### config.mk
export PLATFORM = asap7
export DESIGN_NAME = tile_shuffler
export DESIGN_NICKNAME = d
export VERILOG_FILES = /design/src/rtl/tile_pkg.sv /design/src/rtl/tile_lfsr16.sv /design/src/rtl/tile_shuffler.sv
export SDC_FILE = /design/constraint.sdc
export NUM_CORES = 1
export LEC_CHECK = 0
export BUFFER_PORTS_ARGS = -buffer_cell BUFx4_ASAP7_75t_R
export CORE_MARGIN = 2
export CORE_UTILIZATION = 53
export CORNER = BC
export CTS_CLUSTER_SIZE = 16
export DETAILED_ROUTE_END_ITERATION = 8
export GPL_ROUTABILITY_DRIVEN = 0
export PLACE_DENSITY = 0.81
export SYNTH_ARGS = -nofsm -noshare
export SYNTH_HDL_FRONTEND = slang
export SYNTH_HIERARCHICAL = 1
export SYNTH_MINIMUM_KEEP_SIZE = 0
export SYNTH_SLANG_ARGS = --single-unit
### constraint.sdc
# times in ps, capacitances in fF
create_clock -name CLOCK_50 -period 160 [get_ports CLOCK_50]
set_input_delay 24 -clock CLOCK_50 [delete_from_list [all_inputs] [get_ports CLOCK_50]]
set_output_delay 24 -clock CLOCK_50 [all_outputs]
set_load 1 [all_outputs]
### src/rtl/tile_pkg.sv
// Shared definitions for the tile board generator: code field layout,
// board size, base colour table, FSM states and the read-port encoder.
package tile_pkg;

   localparam int TILE_CNT   = 10;
   localparam int IDX_W      = 4;
   localparam int COLOUR_W   = 6;
   localparam int CODE_W     = 11;
   localparam int FLIP_OFF   = 0;
   localparam int COLOUR_OFF = 1;
   localparam int COL_OFF    = 7;
   localparam int ROW_OFF    = 9;

   localparam logic [IDX_W-1:0] LAST_IDX = 4'd9;

   typedef logic [TILE_CNT-1:0][COLOUR_W-1:0] board_t;

   // Slot 9 first, slot 0 last: 1,2,3,4,2,4,3,1,5,5 for slots 0..9.
   localparam board_t BASE_COLOUR = {6'd5, 6'd5, 6'd1, 6'd3, 6'd4,
                                     6'd2, 6'd4, 6'd3, 6'd2, 6'd1};

   typedef enum logic [2:0] {
      ST_IDLE,
      ST_FILL,
      ST_PICK,
      ST_SWAP,
      ST_DONE
   } state_e;

   // Out-of-range indices and empty (colour 0) slots both read as all-zero,
   // so a cleared board returns 0 on every index.
   function automatic logic [CODE_W-1:0] tile_code(input logic [IDX_W-1:0] idx,
                                                   input board_t board);
      logic [COLOUR_W-1:0] c;
      tile_code = '0;
      c         = '0;
      if (idx <= LAST_IDX) begin
         c = board[idx];
         if (c != '0) tile_code = {idx[3:2], idx[1:0], c, 1'b0};
      end
   endfunction

endpackage

### src/rtl/tile_lfsr16.sv
// Free-running 16-bit Galois LFSR, polynomial x^16+x^14+x^13+x^11+1.
// Advances every cycle; reset reloads SEED (must be non-zero).
module tile_lfsr16 #(
   parameter logic [15:0] SEED = 16'hACE1
) (
   input  logic        clk,
   input  logic        reset,
   output logic [15:0] lfsr
);

   logic [15:0] lfsr_q, lfsr_d;

   always_comb begin
      lfsr_d = {1'b0, lfsr_q[15:1]};
      if (lfsr_q[0]) lfsr_d = lfsr_d ^ 16'hB400;
   end

   always_ff @(posedge clk) begin
      if (reset) lfsr_q <= SEED;
      else       lfsr_q <= lfsr_d;
   end

   assign lfsr = lfsr_q;

endmodule

### src/rtl/tile_shuffler.sv
// Ten-tile board generator with two registered read ports. Define
// TILE_SHUFFLE_EN to build the LFSR-driven Fisher-Yates shuffle.
module tile_shuffler
   import tile_pkg::*;
#(
   parameter logic [15:0] LFSR_SEED = 16'hACE1
) (
   input  logic              CLOCK_50,
   input  logic              reset,
   input  logic              start,
   input  logic [IDX_W-1:0]  rd_index_a,
   input  logic [IDX_W-1:0]  rd_index_b,
   output logic [CODE_W-1:0] tile_code_a,
   output logic [CODE_W-1:0] tile_code_b,
   output logic              busy,
   output logic              ready
);

   logic [15:0] lfsr;
   logic        lfsr_unused;

   state_e             state_q, state_d;
   logic [IDX_W-1:0]   k_q, k_d;
   board_t             colour_q, colour_d;
   logic               busy_q, busy_d;
   logic               ready_q, ready_d;
   logic [CODE_W-1:0]  code_a_q, code_a_d;
   logic [CODE_W-1:0]  code_b_q, code_b_d;

   tile_lfsr16 #(.SEED(LFSR_SEED)) u_lfsr (
      .clk   (CLOCK_50),
      .reset (reset),
      .lfsr  (lfsr)
   );

`ifdef TILE_SHUFFLE_EN
   logic [IDX_W-1:0] i_q, i_d;
   logic [IDX_W-1:0] j_q, j_d;
   assign lfsr_unused = ^lfsr[15:4];
`else
   assign lfsr_unused = ^lfsr;
`endif

   always_comb begin
      state_d  = state_q;
      k_d      = k_q;
      colour_d = colour_q;
      busy_d   = busy_q;
      ready_d  = ready_q;
      // Reads see the pre-write board, giving old-data on a same-cycle write.
      code_a_d = tile_code(rd_index_a, colour_q);
      code_b_d = tile_code(rd_index_b, colour_q);
`ifdef TILE_SHUFFLE_EN
      i_d      = i_q;
      j_d      = j_q;
`endif
      case (state_q)
         ST_IDLE, ST_DONE: begin
            if (start) begin
               state_d = ST_FILL;
               k_d     = '0;
               busy_d  = 1'b1;
               ready_d = 1'b0;
            end
         end
         ST_FILL: begin
            colour_d[k_q] = BASE_COLOUR[k_q];
            k_d           = k_q + 4'd1;
            if (k_q == LAST_IDX) begin
`ifdef TILE_SHUFFLE_EN
               state_d = ST_PICK;
               i_d     = LAST_IDX;
`else
               state_d = ST_DONE;
               busy_d  = 1'b0;
               ready_d = 1'b1;
`endif
            end
         end
`ifdef TILE_SHUFFLE_EN
         ST_PICK: begin
            // Rejection sampling keeps the pick uniform over 0..i.
            if (lfsr[3:0] <= i_q) begin
               j_d     = lfsr[3:0];
               state_d = ST_SWAP;
            end
         end
         ST_SWAP: begin
            colour_d[i_q] = colour_q[j_q];
            colour_d[j_q] = colour_q[i_q];
            i_d           = i_q - 4'd1;
            if (i_q == 4'd1) begin
               state_d = ST_DONE;
               busy_d  = 1'b0;
               ready_d = 1'b1;
            end else begin
               state_d = ST_PICK;
            end
         end
`endif
         default: state_d = ST_IDLE;
      endcase
   end

   always_ff @(posedge CLOCK_50) begin
      if (reset) begin
         state_q  <= ST_IDLE;
         k_q      <= '0;
         colour_q <= '0;
         busy_q   <= 1'b0;
         ready_q  <= 1'b0;
         code_a_q <= '0;
         code_b_q <= '0;
`ifdef TILE_SHUFFLE_EN
         i_q      <= '0;
         j_q      <= '0;
`endif
      end else begin
         state_q  <= state_d;
         k_q      <= k_d;
         colour_q <= colour_d;
         busy_q   <= busy_d;
         ready_q  <= ready_d;
         code_a_q <= code_a_d;
         code_b_q <= code_b_d;
`ifdef TILE_SHUFFLE_EN
         i_q      <= i_d;
         j_q      <= j_d;
`endif
      end
   end

   assign tile_code_a = code_a_q;
   assign tile_code_b = code_b_q;
   assign busy        = busy_q;
   assign ready       = ready_q;

endmodule

==> results of run 1 <==
==> registers in the layout, indices dropped and copies added, names as in the netlist, named ones only <==
signal and flops:
k_q 4, ready 1, colour_q 30, tile_code_a 7, state_q 2, tile_code_b 7, busy 1
==> through the flow <==
stage / setup WS, ps / power, mW / TNS, ps
2_1_floorplan: -13.95 / 0.7132 / -58.09
3_3_place_gp: -13.57 / 0.7522 / -312.1
3_5_place_dp: -15.54 / 0.7545 / -376.1
4_1_cts: -12.39 / 1.003 / -137.5
5_1_grt: -15.59 / 1.031 / -241.8
6_report: -13.60 / 1.005 / -149.1
==> path summary, 6_finish.rpt <==
kind,slack (ps),end,start
max,-14,colour_q[37],state_q[0]
min,4,state_q[2],start
max reg2reg,-14,colour_q[37],state_q[0]
min reg2reg,43,busy,busy
==> power by group <==
group | internal [mW] | switching (mW)
clock | 0.101 | 0.160
sequential | 0.538 | 0.00977
combinational | 0.104 | 0.0926
==> what timing repair did <==
| action | CTS | global route |
|---|---|---|
| setup buffers | 4 | 3 |
| hold buffers | 1 | 1 |
| gates resized for setup | 17 | 6 |
| gates cloned | 0 | 0 |
| pin swaps | 9 | 9 |
| endpoints found under the setup margin | 37 | 43 |
| hold endpoints to repair | 2 | 1 |
==> layer usage <==
layer / vias to the layer above / share of wire, % / wire [microns] / track usage, %
M7: - / 0 / 0 / 0
M6: 0 / 0 / 0 / 0
M5: 0 / 2.1 / 17 / 1.190
M4: 17 / 8.0 / 66 / 1.777
M3: 139 / 52 / 426 / 12.71
M2: 1677 / 38 / 311 / 12.36
M1: 1305 / - / - / -
==> kinds of logic after synthesis <==
family | after synthesis | share of synthesized area (%)
compound gates | 100 | 27.64
xor+xnor | 2 | 0.7677
buf+inv | 75 | 10.31
flops | 55 | 36.72
other cells | 1 | 0.1001
simple gates | 120 | 24.47
==> synthesized netlist by cell type, types with 2 or more instances <==
cell type | instances | area [sq um]
INVx1 | 44 | 1.925
OA31x2 | 10 | 2.187
BUFx2 | 20 | 1.458
BUFx6f | 4 | 0.5832
AOI21x1 | 3 | 0.3499
NOR2x1 | 7 | 0.6124
AO21x1 | 28 | 2.449
OA21x2 | 2 | 0.2041
DFFHQNx1 | 55 | 16.04
AO32x1 | 5 | 0.5832
OR3x1 | 14 | 1.225
AND2x2 | 35 | 3.062
AOI22x1 | 6 | 0.8748
BUFx3 | 4 | 0.3499
NAND2x1 | 49 | 4.287
INVx2 | 2 | 0.1166
OA211x2 | 42 | 4.899
AND5x1 | 2 | 0.2333
AND3x1 | 7 | 0.6124
==> tightest hold or removal path, cell delays in order <==
cell	delay [ps]
BUFx4	17
OR3x1	14
AOI21x1	7
==> final cells by class <==
class	count	share of cell area, %
clock buffer	8	1.412
sequential	55	30.51
tap	66	3.654
timing repair buffer	77	14.56
tie	8	0.6645
multi-input combinational	222	45.04
inverter	47	4.153
==> reports/metrics.csv, run 1 <==
stage,metric,value,unit
layout,final_common_cell,DFFHQNx1,
setup_path,start_kind,flip-flop,
setup_path,cp.required,195,ps
cts,cts_tree,built,
synth,ys_seq_elements,55,
synth,netlist_area,43.68,sq um
floorplan,rows,33,
cts,root_buffer,BUFx2,
cts,clock-sinks,55,
detailed_routing,via_count,3138,
cts,clkTransAtPathRegs,35,ps
run_status,outcome,"complete, but fails checks",
place,dp_cells,466,
detailed_routing,antenna_left,0,
floorplan,dieWidth,13.08,microns
setup_path,cp-end-kind,flip-flop,
layout,layout_common_cells,"DFFHQNx1, NAND2x1, OA211x2",
layout,multi_input_area,23.72,sq um
detailed_routing,viasPerCell,6.497,
place,placed_area,50.36,sq um
synth,syn_area_per_cell,0.1237,sq um
timing,fmax,5.760,GHz
floorplan,die_y,13.08,microns
hold_path,min_path_type,input pin to flip-flop,
setup_path,arrival,208,ps
timing,finClkSkew,5.186,ps
floorplan,start_util,54.36,%
setup_path,worstSetupPathType,flip-flop to flip-flop,
layout,diodes,0,
cts,cts_buffers,5,
synth,yosysWarnings,32,
synth,synthCells,353,
timing,setup_viol,22,
setup_path,path_cells,BUFx6f > OR3x1 > OR4x2 > NAND2x1 > OA211x2,
setup_path,cp.buffers_inverters,1,
detailed_routing,wire_per_inst,1.700,microns
global_routing,grt.overflow.total,0,
detailed_routing,drt_wl_total,821,microns
timing,finalCritPeriodShare,108.5,%
timing,hold_viol,0,
cts,cts_max_path_buffers,2,
layout,seqCellArea,16.07,sq um
layout,nets,427,
layout,drive_gt1_share,49.16,%
timing,rsz0062_at_grt,yes,
setup_path,crit_family,simple AND/OR/NAND/NOR gates,
flow_run,maxCapViolCount,0,
synth,async_reset_ff_share,0,%
global_routing,grt_max_degree,39,
cts,clkLatencyLatePin,44,ps
floorplan,die_area,171.0,sq um
synth,synth_cell_types,33,
detailed_routing,drcViolationCount,0,
floorplan,coreArea,80.35,sq um
pwr,p_leak,38.34,nW
layout,final_util,65.54,%
timing,drv_slew,0,
timing,worst_pin_slew,48.05,ps
setup_path,r2r_cells,5,
timing,fin_hold_ws,3.964,ps
floorplan,ios,35,
pwr,vdd_drop_max,4.720,mV
global_routing,grt_pass1_wl,1307,microns
synth,synthFlopType,DFFHQNx1,
timing,setup_slack,-13.60,ps
global_routing,grt_pass1_vias,2878,
hold_path,whs_path_depth,3,
pwr,power.density,19080,mW/mm^2
setup_path,path_depth,5,
setup_path,path_max_fanout,7,
layout,syn_to_final_growth,20.56,%
run_status,failed_checks,negative setup slack,
global_routing,grt.total_usage,5.834,%
timing,max-slew-margin-rel,84.99,%
cts,htreeDepth,2,
place,port_buffers,26,
timing,min_period,173.6,ps
detailed_routing,drtIter0Drc,138,
layout,fin_area,52.66,sq um
setup_path,cp_slowest_stage_delay,53,ps
setup_path,crit_slowest_cell,DFFHQNx1,
layout,stdcell_count,483,
synth,yosysSeqAreaShare,36.72,%
layout,nFillCells,423,
place,hpwl,648.4,microns
detailed_routing,first_pass_iters,3,
No activity file was read; power rests on OpenSTA's default activity.
==> inputs of run 2 (changes only) <==
--- a/config.mk
+++ b/config.mk
@@ -5,14 +5,14 @@
 export SDC_FILE = /design/constraint.sdc
 export NUM_CORES = 1
 export LEC_CHECK = 0
-export BUFFER_PORTS_ARGS = -buffer_cell BUFx4_ASAP7_75t_R
 export CORE_MARGIN = 2
-export CORE_UTILIZATION = 53
+export CORE_UTILIZATION = 57
 export CORNER = BC
 export CTS_CLUSTER_SIZE = 16
 export DETAILED_ROUTE_END_ITERATION = 8
+export DONT_BUFFER_PORTS = 1
 export GPL_ROUTABILITY_DRIVEN = 0
-export PLACE_DENSITY = 0.81
+export PLACE_DENSITY = 0.78
 export SYNTH_ARGS = -nofsm -noshare
 export SYNTH_HDL_FRONTEND = slang
 export SYNTH_HIERARCHICAL = 1
==> reports/metrics.csv, run 2 (synthesis gave the netlist of run 1 again) <==
stage,metric,value,unit
pwr,seqPwrFrac,56.3,%
cts,cts_tree,built,
hold_path,min_path_type,input pin to flip-flop,
timing,setup_viol,24,
cts,cts_buffers,5,
cts,htreeDepth,2,
cts,cts_hold_buf,11,
layout,syn_to_final_growth,14.32,%
timing,setup_slack,-7.634,ps
setup_path,cp-end-kind,flip-flop,
timing,finClkSkew,5.419,ps
floorplan,ios,35,
floorplan,rows,31,
detailed_routing,first_pass_iters,4,
setup_path,worstSetupPathType,flip-flop to flip-flop,
detailed_routing,wire_per_inst,1.797,microns
setup_path,cp.required,198,ps
layout,final_common_cell,DFFHQNx1,
pwr,power.density,19460,mW/mm^2
layout,stdcell_count,454,
cts,clock-sinks,55,
detailed_routing,drtIter0Drc,109,
run_status,outcome,"complete, but fails checks",
pwr,switchingPower,247.6,uW
pwr,p_leak,36.15,nW
timing,finalCritPeriodShare,104.8,%
global_routing,grt_pass1_wl,1312,microns
timing,worst_pin_slew,49.04,ps
place,port_buffers,0,
timing,hold_viol,9,
flow_run,maxCapViolCount,0,
floorplan,dieWidth,12.75,microns
layout,nets,402,
timing,max-slew-margin-rel,84.67,%
floorplan,die_area,162.7,sq um
floorplan,start_util,60.03,%
cts,root_buffer,BUFx2,
timing,rsz0062_at_grt,yes,
timing,drv_slew,0,
detailed_routing,drt_wl_total,816,microns
timing,fin_hold_ws,-30.16,ps
global_routing,grt_pass1_vias,2838,
detailed_routing,drcViolationCount,0,
global_routing,grt_max_degree,32,
floorplan,coreArea,72.77,sq um
setup_path,arrival,205,ps
detailed_routing,antenna_left,0,
layout,drive_gt1_share,45.92,%
setup_path,start_kind,flip-flop,
pwr,switching_share,25.48,%
cts,clkTransAtPathRegs,36,ps
setup_path,path_max_fanout,4,
run_status,failed_checks,"negative hold slack, negative setup slack",
layout,largest_reg_flops,30,
timing,fmax,5.965,GHz
layout,regMostFlops,colour_q,
place,dp_cells,428,
pwr,power_frac_clock,27.5,%
timing,min_period,167.6,ps
place,placed_area,46.77,sq um
layout,nFillCells,371,
pwr,vdd_drop_max,4.844,mV
detailed_routing,viasPerCell,6.771,
pwr,power,971.7,uW
layout,diodes,0,
global_routing,grt.total_usage,5.972,%
floorplan,die_y,12.75,microns
pwr,internal_power,724.1,uW
cts,clkLatencyLatePin,44,ps
detailed_routing,via_count,3074,
place,hpwl,624.4,microns
global_routing,grt.overflow.total,0,
layout,fin_area,49.94,sq um
layout,final_util,68.62,%
cts,cts_max_path_buffers,2,
layout,layout_common_cells,"DFFHQNx1, NAND2x1, OA211x2",
pwr,power.share.combinational,16.2,%
==> run 2: cell types whose count changed in the layout (fill, tap and decap cells not counted), moves of 2 or more <==
cell and change:
BUFx6f -2, BUFx2 +7, BUFx3 -6, BUFx4 -26
==> run 2: per-layer routing <==
layer / track usage [%] / share of wire (%) / wire, microns
M7: 0 / 0 / 0
M6: 0 / 0 / 0
M5: 1.336 / 1.8 / 15
M4: 2.125 / 11 / 88
M3: 12.69 / 50 / 406
M2: 12.69 / 37 / 305
==> run 2: area by class of cell <==
type | instances | area, sq um | area share (%)
multi-input combinational | 222 | 23.90 | 47.85
sequential | 55 | 16.07 | 32.18
timing repair buffer | 52 | 4.855 | 9.723
inverter | 47 | 2.172 | 4.350
tap | 62 | 1.808 | 3.620
clock buffer | 7 | 0.7144 | 1.431
tie | 8 | 0.3499 | 0.7007
clock inverter | 1 | 0.07290 | 0.1460
==> run 2: power by group through the flow <==
stage,combinational (mW),sequential (mW),clock (mW)
after floorplan,0.147,0.566,0
after global placement,0.141,0.567,0
after detailed placement,0.143,0.567,0
after CTS,0.154,0.547,0.271
after global routing,0.164,0.548,0.285
final,0.157,0.547,0.267
==> run 2: worst paths after layout <==
check | from | endpoint | cells past startpoint | slack (ps)
setup / recovery | k_q[0] | flip-flop | 5 | -8
hold / removal | reset | state_q[2] | 1 | -30
setup reg to reg | k_q[0] | flip-flop | 5 | -8
hold reg to reg | busy | busy | 2 | 54
==> run 2: worst max-delay path: stages, from the launching register on <==
cell and delay (ps):
DFFHQNx2 54, INVx2 12, AND5x1 32, OA21x2 21, AND5x1 28, AO21x2 13
==> run 2: what timing repair did <==
item                                   CTS  global route
pin swaps                               12            16
setup endpoints to repair               38            42
gates resized for setup                 14             9
setup buffers                            5             2
endpoints found under the hold margin   17             9
==> run 2: stage by stage <==
step,setup TNS [ps],worst slack (ps),hold WS (ps)
floorplan,-58.09,-13.95,31.77
global placement,-146.8,-9.563,20.11
detailed placement,-186.0,-10.64,20.21
CTS,-63.59,-6.430,-30.32
global route,-203.9,-11.88,-34.38
finish,-102.4,-7.634,-30.16
